The PDK used here is IHP SG13G2 with a modified .lib file: the timing, capacitance and power values were changed, while the .lef, .gds and wire RC files are unchanged. All results below are for the modified .lib, and differ from what the original PDK gives.

File: src/rtl/spm_1p_rsp_adapter_if.sv
// Request, response and memory-side signals of the single-port SPM response adapter.
// Signal directions are named from the adapter's point of view.
interface spm_1p_rsp_adapter_if #(
  parameter int unsigned AddrWidth = 10,
  parameter int unsigned DataWidth = 128,
  parameter int unsigned BeWidth   = 16
) ();
  logic                 req_valid_i;
  logic                 req_ready_o;
  logic                 req_we_i;
  logic [AddrWidth-1:0] req_addr_i;
  logic [DataWidth-1:0] req_wdata_i;
  logic [BeWidth-1:0]   req_be_i;
  logic                 rsp_valid_o;
  logic                 rsp_ready_i;
  logic [DataWidth-1:0] rsp_rdata_o;
  logic                 mem_req_o;
  logic                 mem_we_o;
  logic [AddrWidth-1:0] mem_addr_o;
  logic [DataWidth-1:0] mem_wdata_o;
  logic [BeWidth-1:0]   mem_be_o;
  logic [DataWidth-1:0] mem_rdata_i;
  logic                 busy_o;

  modport slave (
    input  req_valid_i, req_we_i, req_addr_i, req_wdata_i, req_be_i,
    input  rsp_ready_i, mem_rdata_i,
    output req_ready_o, rsp_valid_o, rsp_rdata_o,
    output mem_req_o, mem_we_o, mem_addr_o, mem_wdata_o, mem_be_o, busy_o
  );

  modport master (
    output req_valid_i, req_we_i, req_addr_i, req_wdata_i, req_be_i,
    output rsp_ready_i, mem_rdata_i,
    input  req_ready_o, rsp_valid_o, rsp_rdata_o,
    input  mem_req_o, mem_we_o, mem_addr_o, mem_wdata_o, mem_be_o, busy_o
  );
endinterface

File: src/rtl/spm_1p_rsp_adapter.sv
// Valid/ready front-end for a 1-cycle-latency single-port SPM. Reads are admitted only
// when a response FIFO slot is guaranteed, so the response consumer may stall freely.
module spm_1p_rsp_adapter #(
  parameter int unsigned  NumWords  = 1024,
  parameter int unsigned  DataWidth = 128,
  parameter int unsigned  ByteWidth = 8,
  parameter int unsigned  RspDepth  = 3,
  localparam int unsigned AddrWidth = (NumWords > 1) ? $clog2(NumWords) : 1,
  localparam int unsigned BeWidth   = (DataWidth + ByteWidth - 1) / ByteWidth
) (
  input logic                 clk_i,
  input logic                 rst_i,
  spm_1p_rsp_adapter_if.slave bus
);
  localparam int unsigned PtrWidth = (RspDepth > 1) ? $clog2(RspDepth) : 1;
  localparam int unsigned CntWidth = $clog2(RspDepth + 1);
  localparam logic [PtrWidth-1:0] LastPtr = PtrWidth'(RspDepth - 1);
  localparam logic [CntWidth:0]   Credits = (CntWidth + 1)'(RspDepth);
  localparam logic [CntWidth-1:0] FullCnt = CntWidth'(RspDepth);

  logic                 inflight_q, inflight_d;
  logic [CntWidth-1:0]  count_q, count_d;
  logic [PtrWidth-1:0]  rd_ptr_q, rd_ptr_d;
  logic [PtrWidth-1:0]  wr_ptr_q, wr_ptr_d;
  logic [DataWidth-1:0] storage_q [RspDepth];

  logic ready, accept, push, pop, rsp_valid;

  function automatic logic [PtrWidth-1:0] ptr_inc(input logic [PtrWidth-1:0] p);
    return (p == LastPtr) ? '0 : p + 1'b1;
  endfunction

  // A credit is held from read accept until the response is popped.
  assign ready     = !rst_i && (({1'b0, count_q} + {{CntWidth{1'b0}}, inflight_q}) < Credits);
  assign accept    = bus.req_valid_i && ready;
  assign push      = inflight_q;
  assign rsp_valid = !rst_i && (count_q != '0);
  assign pop       = rsp_valid && bus.rsp_ready_i;

  assign bus.req_ready_o = ready;
  assign bus.mem_req_o   = accept;
  assign bus.mem_we_o    = bus.req_we_i;
  assign bus.mem_addr_o  = bus.req_addr_i;
  assign bus.mem_wdata_o = bus.req_wdata_i;
  assign bus.mem_be_o    = bus.req_be_i;
  assign bus.rsp_valid_o = rsp_valid;
  assign bus.rsp_rdata_o = rst_i ? '0 : storage_q[rd_ptr_q];
  assign bus.busy_o      = !rst_i && (inflight_q || (count_q != '0));

  always_comb begin
    inflight_d = accept && !bus.req_we_i;
    count_d    = count_q;
    rd_ptr_d   = rd_ptr_q;
    wr_ptr_d   = wr_ptr_q;
    if (push) wr_ptr_d = ptr_inc(wr_ptr_q);
    if (pop)  rd_ptr_d = ptr_inc(rd_ptr_q);
    case ({push, pop})
      2'b10:   count_d = count_q + 1'b1;
      2'b01:   count_d = count_q - 1'b1;
      default: count_d = count_q;
    endcase
  end

  always_ff @(posedge clk_i) begin
    if (rst_i) begin
      inflight_q <= 1'b0;
      count_q    <= '0;
      rd_ptr_q   <= '0;
      wr_ptr_q   <= '0;
      for (int unsigned i = 0; i < RspDepth; i++) storage_q[i] <= '0;
    end else begin
      inflight_q <= inflight_d;
      count_q    <= count_d;
      rd_ptr_q   <= rd_ptr_d;
      wr_ptr_q   <= wr_ptr_d;
      if (push) storage_q[wr_ptr_q] <= bus.mem_rdata_i;
    end
  end

  a_no_overflow : assert property (@(posedge clk_i) disable iff (rst_i)
    !(push && !pop && (count_q == FullCnt)));

endmodule

File: src/flat_wrapper.sv
// flat-port wrapper written by rule: the top's interface ports become plain ports
module spm_1p_rsp_adapter_flat 
#(
  parameter int unsigned  NumWords  = 1024,
  parameter int unsigned  DataWidth = 128,
  parameter int unsigned  ByteWidth = 8,
  parameter int unsigned  RspDepth  = 3,
  localparam int unsigned AddrWidth = (NumWords > 1) ? $clog2(NumWords) : 1,
  localparam int unsigned BeWidth   = (DataWidth + ByteWidth - 1) / ByteWidth
)
  (clk_i, rst_i, bus_req_valid_i, bus_req_we_i, bus_req_addr_i, bus_req_wdata_i, bus_req_be_i, bus_rsp_ready_i, bus_mem_rdata_i, bus_req_ready_o, bus_rsp_valid_o, bus_rsp_rdata_o, bus_mem_req_o, bus_mem_we_o, bus_mem_addr_o, bus_mem_wdata_o, bus_mem_be_o, bus_busy_o);
  spm_1p_rsp_adapter_if #(.AddrWidth((10)), .DataWidth(DataWidth), .BeWidth((16))) bus_i ();
  input logic clk_i;
  input logic rst_i;
  input wire logic [$bits(bus_i.req_valid_i)-1:0] bus_req_valid_i;
  input wire logic [$bits(bus_i.req_we_i)-1:0] bus_req_we_i;
  input wire logic [$bits(bus_i.req_addr_i)-1:0] bus_req_addr_i;
  input wire logic [$bits(bus_i.req_wdata_i)-1:0] bus_req_wdata_i;
  input wire logic [$bits(bus_i.req_be_i)-1:0] bus_req_be_i;
  input wire logic [$bits(bus_i.rsp_ready_i)-1:0] bus_rsp_ready_i;
  input wire logic [$bits(bus_i.mem_rdata_i)-1:0] bus_mem_rdata_i;
  output wire logic [$bits(bus_i.req_ready_o)-1:0] bus_req_ready_o;
  output wire logic [$bits(bus_i.rsp_valid_o)-1:0] bus_rsp_valid_o;
  output wire logic [$bits(bus_i.rsp_rdata_o)-1:0] bus_rsp_rdata_o;
  output wire logic [$bits(bus_i.mem_req_o)-1:0] bus_mem_req_o;
  output wire logic [$bits(bus_i.mem_we_o)-1:0] bus_mem_we_o;
  output wire logic [$bits(bus_i.mem_addr_o)-1:0] bus_mem_addr_o;
  output wire logic [$bits(bus_i.mem_wdata_o)-1:0] bus_mem_wdata_o;
  output wire logic [$bits(bus_i.mem_be_o)-1:0] bus_mem_be_o;
  output wire logic [$bits(bus_i.busy_o)-1:0] bus_busy_o;
  assign bus_i.req_valid_i = bus_req_valid_i;
  assign bus_i.req_we_i = bus_req_we_i;
  assign bus_i.req_addr_i = bus_req_addr_i;
  assign bus_i.req_wdata_i = bus_req_wdata_i;
  assign bus_i.req_be_i = bus_req_be_i;
  assign bus_i.rsp_ready_i = bus_rsp_ready_i;
  assign bus_i.mem_rdata_i = bus_mem_rdata_i;
  assign bus_req_ready_o = bus_i.req_ready_o;
  assign bus_rsp_valid_o = bus_i.rsp_valid_o;
  assign bus_rsp_rdata_o = bus_i.rsp_rdata_o;
  assign bus_mem_req_o = bus_i.mem_req_o;
  assign bus_mem_we_o = bus_i.mem_we_o;
  assign bus_mem_addr_o = bus_i.mem_addr_o;
  assign bus_mem_wdata_o = bus_i.mem_wdata_o;
  assign bus_mem_be_o = bus_i.mem_be_o;
  assign bus_busy_o = bus_i.busy_o;
  spm_1p_rsp_adapter #(.NumWords(NumWords), .DataWidth(DataWidth), .ByteWidth(ByteWidth), .RspDepth(RspDepth)) u_core (.clk_i(clk_i), .rst_i(rst_i), .bus(bus_i));
endmodule
File: config.mk
export PLATFORM = ihp-sg13g2
export DESIGN_NAME = spm_1p_rsp_adapter_flat
export DESIGN_NICKNAME = d
export VERILOG_FILES = /design/src/rtl/spm_1p_rsp_adapter_if.sv /design/src/rtl/spm_1p_rsp_adapter.sv /design/src/flat_wrapper.sv
export SDC_FILE = /design/constraint.sdc
export NUM_CORES = 1
export LEC_CHECK = 0
export BUFFER_PORTS_ARGS = -buffer_cell sg13g2_buf_2
export CAP_MARGIN = 0
export CORE_MARGIN = 25
export CORE_UTILIZATION = 54
export CTS_CLUSTER_DIAMETER = 150
export DETAILED_ROUTE_END_ITERATION = 10
export GPL_TIMING_DRIVEN = 0
export LIB_FILES = /design/modified/sg13g2_stdcell_typ_1p20V_25C.lib
export PLACE_DENSITY = 0.8
export SETUP_SLACK_MARGIN = 0.4
export SLEW_MARGIN = 40
export SYNTH_ARGS = -nofsm -noshare
export SYNTH_HDL_FRONTEND = slang
export SYNTH_SLANG_ARGS = --single-unit
File: constraint.sdc
create_clock -name clk_i -period 0.8 [get_ports clk_i]
set_input_delay 0.04 -clock clk_i [delete_from_list [all_inputs] [get_ports clk_i]]
set_output_delay 0.04 -clock clk_i [all_outputs]
set_load 0.03 [all_outputs]
File: ihp-sg13g2_excerpts/config.mk
# From ihp-sg13g2/config.mk (excerpt)
# The design's config.mk overrides what is set with ?=.
export DONT_USE_CELLS += \
sg13g2_lgcp_1 \
sg13g2_sighold \
sg13g2_slgcp_1 \
sg13g2_dfrbp_2
export IO_PLACER_V ?= Metal2
export IO_PLACER_H ?= Metal3
export CORE_MARGIN ?= 17.5
export PLACE_DENSITY ?= 0.65
export MIN_ROUTING_LAYER    ?= Metal2
export MAX_ROUTING_LAYER    ?= Metal5
File: ihp-sg13g2_excerpts/tech.lef
# From ihp-sg13g2/lef/sg13g2_tech.lef (excerpt)
LAYER Metal1
  TYPE ROUTING ;
  DIRECTION HORIZONTAL ;
  PITCH 0.42 ;
  WIDTH 0.16 ;
END Metal1
LAYER Metal2
  TYPE ROUTING ;
  DIRECTION VERTICAL ;
  PITCH 0.48 ;
  WIDTH 0.20 ;
END Metal2
LAYER Metal3
  TYPE ROUTING ;
  DIRECTION HORIZONTAL ;
  PITCH 0.42 ;
  WIDTH 0.20 ;
END Metal3
LAYER Metal4
  TYPE ROUTING ;
  DIRECTION VERTICAL ;
  PITCH 0.48 ;
  WIDTH 0.20 ;
END Metal4
LAYER Metal5
  TYPE ROUTING ;
  DIRECTION HORIZONTAL ;
  PITCH 0.42 ;
  WIDTH 0.20 ;
END Metal5
# From ihp-sg13g2/lef/sg13g2_stdcell.lef (excerpt)
SITE CoreSite
  CLASS CORE ;
  SIZE 0.48 BY 3.78 ;
END CoreSite
File: ihp-sg13g2_excerpts/setRC.tcl
# From ihp-sg13g2/setRC.tcl (excerpt)
# kohm/um and pF/um, for estimates until the routed wires are extracted.
set_layer_rc -layer Metal2 -resistance 2.53519E-03 -capacitance 1.69121E-04
set_layer_rc -layer Metal3 -resistance 1.54329E-03 -capacitance 1.82832E-04
set_layer_rc -layer Metal4 -resistance 6.31424E-04 -capacitance 1.66454E-04
set_layer_rc -layer Metal5 -resistance 6.84051E-04 -capacitance 8.57431E-05
set_wire_rc -signal -resistance 2.07259E-03 -capacitance 1.73072E-04
set_wire_rc -clock -resistance 2.48603E-03 -capacitance 1.44812E-04
File: ihp-sg13g2_excerpts/modified/cells.lib
/* modified .lib: these are not the original PDK's values */
/* An excerpt, not the whole library; the values are the modified ones that the flow read. It holds,
   for a selection of cell families, the type with the most instances after synthesis. Some cells of
   the worst setup path after layout are included. Delay tables are given for some arcs of that
   path, cut to the rows and columns near its slews and loads. Where several tables fit an arc's
   edges, the slowest sets its delay; tables that set no delay on this path are left out. Further
   tables are examples, with their first few index points only. Other cells, attributes and tables
   are omitted. */
/* /design/modified/sg13g2_stdcell_typ_1p20V_25C.lib (modified) */
library (sg13g2_stdcell_typ_1p20V_25C) {
  delay_model : table_lookup;
  capacitive_load_unit (1,pf);
  leakage_power_unit : "1pW";
  time_unit : "1ns";
  voltage_unit : "1V";
  nom_voltage : 1.2;
  power_lut_template (POWER_7x7ds1) {
    variable_1 : input_transition_time;
    variable_2 : total_output_net_capacitance;
  }
  lu_table_template (TIMING_DELAY_7x7ds1) {
    variable_1 : input_net_transition;
    variable_2 : total_output_net_capacitance;
  }
  power_lut_template (passive_POWER_7x1ds1) {
    variable_1 : input_transition_time;
  }
  cell (sg13g2_a21oi_1) {
    area : 9.072;
    cell_leakage_power : 66.3967;
    pin (Y) {
      direction : "output";
      function : "!((A1*A2)+B1)";
      timing () {
        related_pin : "A1";
        timing_sense : negative_unate;
        timing_type : combinational;
        cell_rise (TIMING_DELAY_7x7ds1) {
          index_1 ("0.0186, 0.0966");
          index_2 ("0.001, 0.0234, 0.039");
          values ( \
            "0.032368, 0.123305, 0.185428", \
            "0.050127, 0.145702, 0.208117" \
          );
        }
      }
    }
    pin (A1) {
      direction : "input";
      capacitance : 0.00256183;
      rise_capacitance : 0.00253803;
      fall_capacitance : 0.00258563;
    }
    pin (A2) {
      direction : "input";
      capacitance : 0.00259207;
      rise_capacitance : 0.00263145;
      fall_capacitance : 0.00255269;
    }
    pin (B1) {
      direction : "input";
      capacitance : 0.00244655;
      rise_capacitance : 0.00250648;
      fall_capacitance : 0.00238662;
    }
  }
  cell (sg13g2_and3_1) {
    area : 12.7008;
    cell_leakage_power : 114.396;
    pin (X) {
      direction : "output";
      function : "(A*B*C)";
      timing () {
        related_pin : "A";
        timing_sense : positive_unate;
        timing_type : combinational;
        cell_rise (TIMING_DELAY_7x7ds1) {
          index_1 ("0.0186, 0.0966, 0.174");
          index_2 ("0.001, 0.0234");
          values ( \
            "0.0575363, 0.105925", \
            "0.077888, 0.126604", \
            "0.0927034, 0.142401" \
          );
        }
      }
    }
    pin (A) {
      direction : "input";
      capacitance : 0.00276393;
      rise_capacitance : 0.00275617;
      fall_capacitance : 0.00277168;
    }
    pin (B) {
      direction : "input";
      capacitance : 0.00274071;
      rise_capacitance : 0.00278662;
      fall_capacitance : 0.0026948;
    }
    pin (C) {
      direction : "input";
      capacitance : 0.0027495;
      rise_capacitance : 0.0028085;
      fall_capacitance : 0.0026905;
    }
  }
  cell (sg13g2_buf_1) {
    area : 7.2576;
    cell_leakage_power : 126.865;
    pin (X) {
      direction : "output";
      function : "A";
      timing () {
        related_pin : "A";
        timing_sense : positive_unate;
        timing_type : combinational;
        cell_rise (TIMING_DELAY_7x7ds1) {
          index_1 ("0.0186, 0.0966");
          index_2 ("0.001, 0.0234, 0.039, 0.0648");
          values ( \
            "0.0347906, 0.0807205, 0.111224, 0.161573", \
            "0.058082, 0.10446, 0.135012, 0.185283" \
          );
        }
      }
    }
    pin (A) {
      direction : "input";
      capacitance : 0.00178808;
      rise_capacitance : 0.00181126;
      fall_capacitance : 0.0017649;
    }
  }
  cell (sg13g2_buf_16) {
    area : 45.36;
    pin (X) {
      direction : "output";
      function : "A";
      timing () {
        related_pin : "A";
        timing_sense : positive_unate;
        timing_type : combinational;
        cell_rise (TIMING_DELAY_7x7ds1) {
          index_1 ("0.0186, 0.0966");
          index_2 ("0.001, 0.3744");
          values ( \
            "0.0391787, 0.0909594", \
            "0.065527, 0.118143" \
          );
        }
      }
    }
    pin (A) {
      direction : "input";
      capacitance : 0.0134694;
      rise_capacitance : 0.0136953;
      fall_capacitance : 0.0132436;
    }
  }
  cell (sg13g2_buf_8) {
    area : 23.5872;
    pin (X) {
      direction : "output";
      function : "A";
      timing () {
        related_pin : "A";
        timing_sense : positive_unate;
        timing_type : combinational;
        cell_rise (TIMING_DELAY_7x7ds1) {
          index_1 ("0.0186, 0.0966, 0.174");
          index_2 ("0.001, 0.1872");
          values ( \
            "0.0391093, 0.0900977", \
            "0.0655749, 0.117387", \
            "0.0827932, 0.135979" \
          );
        }
        cell_fall (TIMING_DELAY_7x7ds1) {
          index_1 ("0.0186, 0.0966, 0.174");
          index_2 ("0.001, 0.1872");
          values ( \
            "0.0441286, 0.0900088", \
            "0.0701386, 0.116866", \
            "0.0874559, 0.135698" \
          );
        }
      }
    }
    pin (A) {
      direction : "input";
      capacitance : 0.00676697;
      rise_capacitance : 0.00687999;
      fall_capacitance : 0.00665395;
    }
  }
  cell (sg13g2_dfrbpq_1) {
    area : 48.9888;
    cell_leakage_power : 352.256;
    pin (Q) {
      direction : "output";
      function : "IQ";
      timing () {
        related_pin : "CLK";
        timing_sense : non_unate;
        timing_type : rising_edge;
        cell_rise (TIMING_DELAY_7x7ds1) {
          index_1 ("0.0186, 0.0966, 0.174");
          index_2 ("0.001, 0.0234, 0.039");
          values ( \
            "0.104729, 0.148443, 0.177464", \
            "0.129902, 0.174, 0.2031", \
            "0.1471, 0.191118, 0.22021" \
          );
        }
      }
    }
    pin (CLK) {
      direction : "input";
      capacitance : 0.00282507;
      rise_capacitance : 0.00302874;
      fall_capacitance : 0.00258746;
      internal_power () {
        rise_power (passive_POWER_7x1ds1) {
          index_1 ("0.0186, 0.0966");
          values ( \
            "0.0129248, 0.0124728" \
          );
        }
      }
    }
    pin (D) {
      direction : "input";
      capacitance : 0.00144801;
      rise_capacitance : 0.00143772;
      fall_capacitance : 0.00145831;
    }
    pin (RESET_B) {
      direction : "input";
      capacitance : 0.00518839;
      rise_capacitance : 0.00519852;
      fall_capacitance : 0.00517995;
    }
    ff (IQ,IQN) {
      clear : "RESET_B'";
      clocked_on : "CLK";
      next_state : "D";
    }
  }
  cell (sg13g2_inv_1) {
    area : 5.4432;
    cell_leakage_power : 39.062;
    pin (Y) {
      direction : "output";
      function : "!(A)";
      timing () {
        related_pin : "A";
        timing_sense : negative_unate;
        timing_type : combinational;
        cell_rise (TIMING_DELAY_7x7ds1) {
          index_1 ("0.0186, 0.0966, 0.174");
          index_2 ("0.001, 0.0234, 0.039");
          values ( \
            "0.0148066, 0.0611258, 0.0922586", \
            "0.02868, 0.0917129, 0.124086", \
            "0.0356107, 0.115942, 0.152091" \
          );
        }
      }
    }
    pin (A) {
      direction : "input";
      capacitance : 0.0030395;
      rise_capacitance : 0.00309435;
      fall_capacitance : 0.00298465;
    }
  }
  cell (sg13g2_mux2_1) {
    area : 18.144;
    cell_leakage_power : 263.583;
    pin (X) {
      direction : "output";
      function : "(!S*A0)+(S*A1)";
      internal_power () {
        related_pin : "S";
        rise_power (POWER_7x7ds1) {
          index_1 ("0.0186, 0.0966, 0.174");
          index_2 ("0.001, 0.0234, 0.039");
          values ( \
            "0.00771525, 0.00803876, 0.00806214", \
            "0.00763762, 0.00794472, 0.00799436", \
            "0.0076111, 0.00785802, 0.00791038" \
          );
        }
      }
    }
    pin (A0) {
      direction : "input";
      capacitance : 0.0025303;
      rise_capacitance : 0.00256894;
      fall_capacitance : 0.00249165;
    }
    pin (A1) {
      direction : "input";
      capacitance : 0.002625;
      rise_capacitance : 0.00266348;
      fall_capacitance : 0.00258651;
    }
    pin (S) {
      direction : "input";
      capacitance : 0.00459578;
      rise_capacitance : 0.0046379;
      fall_capacitance : 0.00455367;
    }
  }
  cell (sg13g2_mux4_1) {
    area : 38.1024;
    pin (X) {
      direction : "output";
      function : "(A0*(!S0*!S1))+(A1*(S0*!S1))+(A2*(!S0*S1))+(A3*(S0*S1))";
      timing () {
        related_pin : "S0";
        timing_sense : negative_unate;
        timing_type : combinational;
        when : "(A2 * !A3 * S1)";
        cell_fall (TIMING_DELAY_7x7ds1) {
          index_1 ("0.0186, 0.0966");
          index_2 ("0.001, 0.0234");
          values ( \
            "0.155868, 0.220623", \
            "0.187542, 0.252185" \
          );
        }
      }
    }
    pin (A0) {
      direction : "input";
      capacitance : 0.00253198;
      rise_capacitance : 0.00257155;
      fall_capacitance : 0.00249242;
    }
    pin (A1) {
      direction : "input";
      capacitance : 0.00251136;
      rise_capacitance : 0.0025485;
      fall_capacitance : 0.00247424;
    }
    pin (A2) {
      direction : "input";
      capacitance : 0.00253076;
      rise_capacitance : 0.00256875;
      fall_capacitance : 0.00249276;
    }
    pin (A3) {
      direction : "input";
      capacitance : 0.00258696;
      rise_capacitance : 0.00262388;
      fall_capacitance : 0.00255002;
    }
    pin (S0) {
      direction : "input";
      capacitance : 0.00750639;
      rise_capacitance : 0.0089459;
      fall_capacitance : 0.00606688;
    }
    pin (S1) {
      direction : "input";
      capacitance : 0.00456643;
      rise_capacitance : 0.0046167;
      fall_capacitance : 0.00451615;
    }
  }
  cell (sg13g2_nand3_1) {
    area : 9.072;
    cell_leakage_power : 76.7226;
    pin (Y) {
      direction : "output";
      function : "!(A*B*C)";
      timing () {
        related_pin : "A";
        timing_sense : negative_unate;
        timing_type : combinational;
        cell_rise (TIMING_DELAY_7x7ds1) {
          index_1 ("0.0186, 0.0966");
          index_2 ("0.001, 0.0234");
          values ( \
            "0.0207511, 0.0724036", \
            "0.0399283, 0.107218" \
          );
        }
      }
    }
    pin (A) {
      direction : "input";
      capacitance : 0.00308135;
      rise_capacitance : 0.00311984;
      fall_capacitance : 0.00304287;
    }
    pin (B) {
      direction : "input";
      capacitance : 0.00322015;
      rise_capacitance : 0.00333295;
      fall_capacitance : 0.00310735;
    }
    pin (C) {
      direction : "input";
      capacitance : 0.00318771;
      rise_capacitance : 0.00331727;
      fall_capacitance : 0.00305816;
    }
  }
  cell (sg13g2_nor2b_1) {
    area : 9.072;
    cell_leakage_power : 85.9703;
    pin (Y) {
      direction : "output";
      function : "!(A+!B_N)";
      internal_power () {
        related_pin : "B_N";
        rise_power (POWER_7x7ds1) {
          index_1 ("0.0186, 0.0966");
          index_2 ("0.001, 0.0234, 0.039");
          values ( \
            "0.00414755, 0.00430654, 0.00429519", \
            "0.00405284, 0.00425635, 0.0043454" \
          );
        }
      }
    }
    pin (A) {
      direction : "input";
      capacitance : 0.00248496;
      rise_capacitance : 0.00254777;
      fall_capacitance : 0.00242214;
    }
    pin (B_N) {
      direction : "input";
      capacitance : 0.00192604;
      rise_capacitance : 0.00195171;
      fall_capacitance : 0.00190038;
    }
  }
  cell (sg13g2_nor2b_2) {
    area : 12.7008;
    pin (Y) {
      direction : "output";
      function : "!(A+!B_N)";
      timing () {
        related_pin : "B_N";
        timing_sense : positive_unate;
        timing_type : combinational;
        cell_fall (TIMING_DELAY_7x7ds1) {
          index_1 ("0.0186, 0.0966, 0.174");
          index_2 ("0.001, 0.0468");
          values ( \
            "0.0385273, 0.0713774", \
            "0.058762, 0.0921894", \
            "0.0723151, 0.10651" \
          );
        }
      }
    }
    pin (A) {
      direction : "input";
      capacitance : 0.0048209;
      rise_capacitance : 0.00495378;
      fall_capacitance : 0.00468803;
    }
    pin (B_N) {
      direction : "input";
      capacitance : 0.0022784;
      rise_capacitance : 0.00231627;
      fall_capacitance : 0.00224053;
    }
  }
  cell (sg13g2_o21ai_1) {
    area : 9.072;
    cell_leakage_power : 150.702;
    pin (Y) {
      direction : "output";
      function : "!((A1+A2)*B1)";
      timing () {
        related_pin : "A1";
        timing_sense : negative_unate;
        timing_type : combinational;
        cell_rise (TIMING_DELAY_7x7ds1) {
          index_1 ("0.0186, 0.0966, 0.174");
          index_2 ("0.001, 0.0234, 0.039");
          values ( \
            "0.0427786, 0.143121, 0.21183", \
            "0.0610229, 0.16386, 0.23275", \
            "0.0728858, 0.18161, 0.250751" \
          );
        }
      }
    }
    pin (A1) {
      direction : "input";
      capacitance : 0.00340527;
      rise_capacitance : 0.00349882;
      fall_capacitance : 0.00331171;
    }
    pin (A2) {
      direction : "input";
      capacitance : 0.00337401;
      rise_capacitance : 0.00356282;
      fall_capacitance : 0.0031852;
    }
    pin (B1) {
      direction : "input";
      capacitance : 0.00324173;
      rise_capacitance : 0.00333262;
      fall_capacitance : 0.00315084;
    }
  }
  cell (sg13g2_tiehi) {
    area : 7.2576;
    cell_leakage_power : 34.8397;
    pin (L_HI) {
      direction : "output";
      function : "1";
    }
  }
}
(results with the modified .lib)
**Cells and area after synthesis, for the excerpt's cell types**

Instances and area:

| cell | count | area of all instances (um^2) |
|---|---|---|
| dfrbpq_1 | 521 | 25,523.2 |
| nor2b_1 | 519 | 4,708.4 |
| mux2_1 | 515 | 9,344.2 |
| buf_1 | 329 | 2,387.8 |
| mux4_1 | 128 | 4,877.1 |
| buf_8 | 40 | 943.5 |
| buf_16 | 13 | 589.7 |
| a21oi_1 | 5 | 45.4 |
| inv_1 | 4 | 21.8 |
| and3_1 | 3 | 38.1 |
| nand3_1 | 2 | 18.1 |
| nor2b_2 | 1 | 12.7 |
| o21ai_1 | 1 | 9.1 |
| tiehi | 1 | 7.3 |
| types not in the excerpt (8) | 72 | 760.2 |
| all cells | 2,154 | 49,286.4 |

**Slew, load and delay along the final worst setup path**

Loads are pin plus wire capacitance. Wire resistance can move a delay away from a plain table lookup.

- Kind: reg2out
- Launch clock arrival: 0.2004 ns

Arcs:

| cell | arc | edges | wire delay to the input (ns) | input transition (ns) | fanout | load (pF) | cell delay (ns) | output arrival (ns) |
|---|---|---|---|---|---|---|---|---|
| dfrbpq_1 | CLK->Q | rise->rise | 0.0000 | 0.0185 | 1 | 0.0128 | 0.1277 | 0.3281 |
| buf_8 | A->X | rise->rise | 0.0002 | 0.0408 | 5 | 0.0558 | 0.0614 | 0.3896 |
| buf_1 | A->X | rise->rise | 0.0004 | 0.0282 | 1 | 0.0240 | 0.0844 | 0.4745 |
| buf_8 | A->X | rise->rise | 0.0008 | 0.0727 | 1 | 0.0206 | 0.0628 | 0.5381 |
| buf_16 | A->X | rise->rise | 0.0005 | 0.0181 | 2 | 0.0348 | 0.0435 | 0.5821 |
| buf_16 | A->X | rise->rise | 0.0008 | 0.0156 | 8 | 0.0922 | 0.0500 | 0.6329 |
| mux4_1 | S0->X | rise->fall | 0.0016 | 0.0248 | 1 | 0.0070 | 0.1757 | 0.8102 |
| nor2b_2 | B_N->Y | fall->fall | 0.0001 | 0.0392 | 1 | 0.0088 | 0.0494 | 0.8598 |
| buf_8 | A->X | fall->fall | 0.0001 | 0.0275 | 1 | 0.0346 | 0.0552 | 0.9151 |

- Data arrival time: 0.9157 ns
- Required time: 0.7600 ns
- Slack: -0.1557 ns

(results with the modified .lib)
==> summary.md <==
| Metric | Value |
|---|---|
| Final max-slew violation count | `0` |
| Net count, final | `~3800` |
| Avg Inst Size Synth | `22.9 µm²` |
| Dpl ws | `-0.447 ns` |
| Maximum number of buffers from clock root to sink | `3` |
| Final-layout fill cell count | `2601` |
| Top FF cell, synth | `sg13g2_dfrbpq_1` |
| Net switching power | `between 10 and 15 mW` |
| Final number of setup-violating endpoints | `between 500 and 600` |
| Outcome | `finished with violations` |
| Warning count from the yosys run | `1` |
| Number of antenna violations at the first check in global routing | `0` |
| Tcrit/Tclk final | `1.19` |
| Commonest cells in the synthesized netlist | `sg13g2_dfrbpq_1 (521), sg13g2_nor2b_1 (519), sg13g2_mux2_1 (515)` |
| Number of unique standard cell types used by synthesis | `22` |
| TritonCTS sink count | `521` |
| Share of synthesized area occupied by flip-flops and latches | `0.518` |
| First DRT Iteration DRCs | `between 1000 and 1500` |
| Largest net degree at the start of global routing | `17` |
| Total Wirelength | `around 140000 µm` |
| Arrival time of data at the critical path endpoint | `around 0.9 ns` |
| Max_slew headroom | `0.913` |
| Path type of the worst min-delay path | `input port to flip-flop` |
| Power Density | `1110 mW/mm²` |
| Wire length of the first global-routing pass | `between 150000 and 200000 µm` |
| Placement Rows | `a little under 80` |
| Tap Count | `0` |
| Die Area | `approximately 0.12 mm²` |
| Source-to-sink clock delay at the later pin of the worst-skew pair | `roughly 0.22 ns` |
| Antenna diode count | `0` |
| Global router's overall resource usage | `0.130` |
| Worst voltage drop across the vdd grid | `approximately 0.016 V` |
| RSZ-0062 raised after global routing | `true` |
| Standard cell core area | `around 0.090 mm²` |
| Post-route minimum period | `0.956 ns` |
| CTS tree | `built` |
| RD Place Congestion | `between 0.6 and 0.7` |
| Actual slew at the worst max-slew pin | `~0.22 ns` |
| F_max | `1050 MHz` |
| Routed Antenna Nets | `0` |
| Share of Yosys cell area claimed by the top area cell type | `0.518` |
| Clock transition at the registers of the reported paths | `about 0.02 ns` |
| Clock Skew | `about 0.018 ns` |
| Number of synthesized register bits | `521` |
| Number of hold violations in the final report | `0` |
| Cell taking the most area after synthesis | `sg13g2_dfrbpq_1` |
| Chip Width | `352 µm` |
| Vias per Instance | `approximately 5.9` |
| Starting utilization of the core area | `0.548` |
| Syn Inst Count | `approximately 2200` |
| IO Pins | `between 500 and 600` |
| Max-fanout violation count | `1` |
| Gr ovfl total | `0` |
| Synthesized area | `a little under 0.05 mm²` |
| Type of origin of the critical path | `flip-flop` |
| Violated checks | `max-fanout violations, negative setup slack` |
| Vias in the first global route | `21200` |
| Proportion of layout cells with a drive suffix above 1 | `0.243` |
| Remaining DRCs | `0` |
| Total Power Consumption | `about 82 mW` |
| Smallest hold slack | `between 0.09 and 0.1 ns` |
| Port Buffers | `289` |
| TritonCTS buffer count | `83` |
| Net Sw Frac | `0.128` |
| DR WL/cell | `39.8 µm` |
| Clk root buf | `sg13g2_buf_16` |
| Sequential power share | `0.510` |
| Y dimension of the die | `352 µm` |
| Internal power of the cells | `71.7 mW` |
| H-tree lvl count | `4` |
| Leakage power | `about 1700 nW` |
| Post-route worst setup slack | `-0.156 ns` |
| Synth-to-layout area growth | `50.4%` |
| Data required, critical path | `0.76 ns` |
| Drt first pass iters | `7` |
| Largest cells by area after synthesis | `sg13g2_dfrbpq_1 (52%), sg13g2_mux2_1 (19%), sg13g2_mux4_1 (9.9%)` |
| Clock Power Share | `0.422` |
| Count of vias placed by the detailed router | `slightly above 20000` |
| Critical setup path kind | `flip-flop to output port` |
| Number of max-capacitance violations reported | `0` |
| Largest fanout on the critical path | `8` |
| Type of destination of the critical path | `output port` |
| Most frequent cell after synthesis | `sg13g2_dfrbpq_1` |
| Detailed-placement wirelength estimate | `89200 µm` |
| Logic pwr share | `0.067` |
[cell families (layout without fill, tap and decap cells)]
| kind of cell | count (synthesis) | count (layout) | share of synthesized area |
|---|---|---|---|
| buffers and inverters | 444 | 1260 | 0.0931 |
| AND/OR/NAND/NOR | 539 | 539 | 0.0992 |
| flip-flops | 521 | 521 | 0.518 |
| other | 1 | 521 | 0.000147 |
| multiplexers | 643 | 643 | 0.289 |
| AO/OA/AOI/OAI | 6 | 6 | 0.00110 |
[sequential cells by signal, indices dropped and copies added, names as in the netlist, named ones only]
| signal | count |
|---|---|
| u_core.wr_ptr_q | 2 |
| u_core.count_q | 2 |
| u_core.storage_q | 512 |
| u_core.inflight_q | 1 |
| u_core.rd_ptr_q | 2 |
[layout make-up]
type                            count  area, µm²  area share
Sequential cell                   521      25500       0.344
Multi-Input combinational cell   1188      19700       0.265
Timing Repair Buffer              717      14400       0.194
Buffer                            440       6250      0.0844
Clock buffer                       99       4460      0.0602
Tie cell                          521       3780      0.0510
Inverter                            4       39.9    0.000538
[metal layers]
| metal | vias up | global-route usage | routed length [µm] | part of all wire |
|---|---|---|---|---|
| Metal1 | 9856 | - | - | - |
| Metal4 | 7 | 0.00243 | 4540 | 0.033 |
| Metal5 | - | 0 | 57 | 0.00041 |
| Metal2 | 10000 | 0.321 | 76000 | 0.55 |
| Metal3 | 572 | 0.209 | 58300 | 0.42 |
[power groups by stage]
stage | registers, mW | logic (mW) | clock network [mW]
after detailed placement | 42.2 | 3.88 | 0
after global routing | 42.0 | 5.78 | 35.7
final | 42.0 | 5.53 | 34.7
after floorplan | 42.2 | 2.73 | 0
after global placement | 42.2 | 3.69 | 0
after CTS | 42.0 | 5.04 | 34.4
[stage by stage]
step,util,setup TNS [ns],cells,area (µm²)
2_1_floorplan,-,0,2674,54800
3_3_place_gp,0.638,-0.00964,2963,57400
3_5_place_dp,0.648,-110.45,3095,58400
4_1_cts,0.787,-27.14,3419,70900
5_1_grt,0.824,-45.23,3490,74100
6_report,0.824,-33.97,3490,74100
[path summary, 6_finish.rpt]
check | start | endpoint | slack (ns) | cells after the start
worst min-delay path | bus_rsp_ready_i | u_core.rd_ptr_q[0]$_SDFFE_PP0P_ | 0.1 | 4
worst max register to register | u_core.inflight_q$_SDFF_PP0_ | u_core.storage_q[3][1]$_DFFE_PP_ | -0.12 | 12
worst max-delay path | flip-flop | bus_rsp_rdata_o[34] | -0.16 | 8
worst min register to register | u_core.storage_q[3][106]$_DFFE_PP_ | u_core.storage_q[3][106]$_DFFE_PP_ | 0.22 | 1
[cells in the final DEF, fill, tap and decap left out, drive strengths merged]
master and instances:
tiehi 521, nor2 7, a21oi 5, inv 4, and3 3, nor2b 520
nor4 2, dfrbpq 521, dlygate4sd3 131, buf 1125, nand2 2, mux2 515
and2 1, o21ai 1, nand3 2, nor3 1, mux4 128, nand2b 1
[repair_timing]
item                                    in CTS  in global routing
hold buffers                               131                  0
setup buffers                               94                 71
cloned                                       0                  0
endpoints found under the setup margin     653                653
gates resized for setup                    608                241
pin swaps                                    1                  4
endpoints found under the hold margin      513                  0
[worst max-delay path, cell delays in order (launching register included)]
cell	delay, ns
sg13g2_dfrbpq_1	0.13
sg13g2_buf_8	0.06
sg13g2_buf_1	0.08
sg13g2_buf_8	0.06
sg13g2_buf_16	0.04
sg13g2_buf_16	0.05
sg13g2_mux4_1	0.18
sg13g2_nor2b_2	0.05
sg13g2_buf_8	0.06
Note: power is estimated with default switching activity, not from simulation.
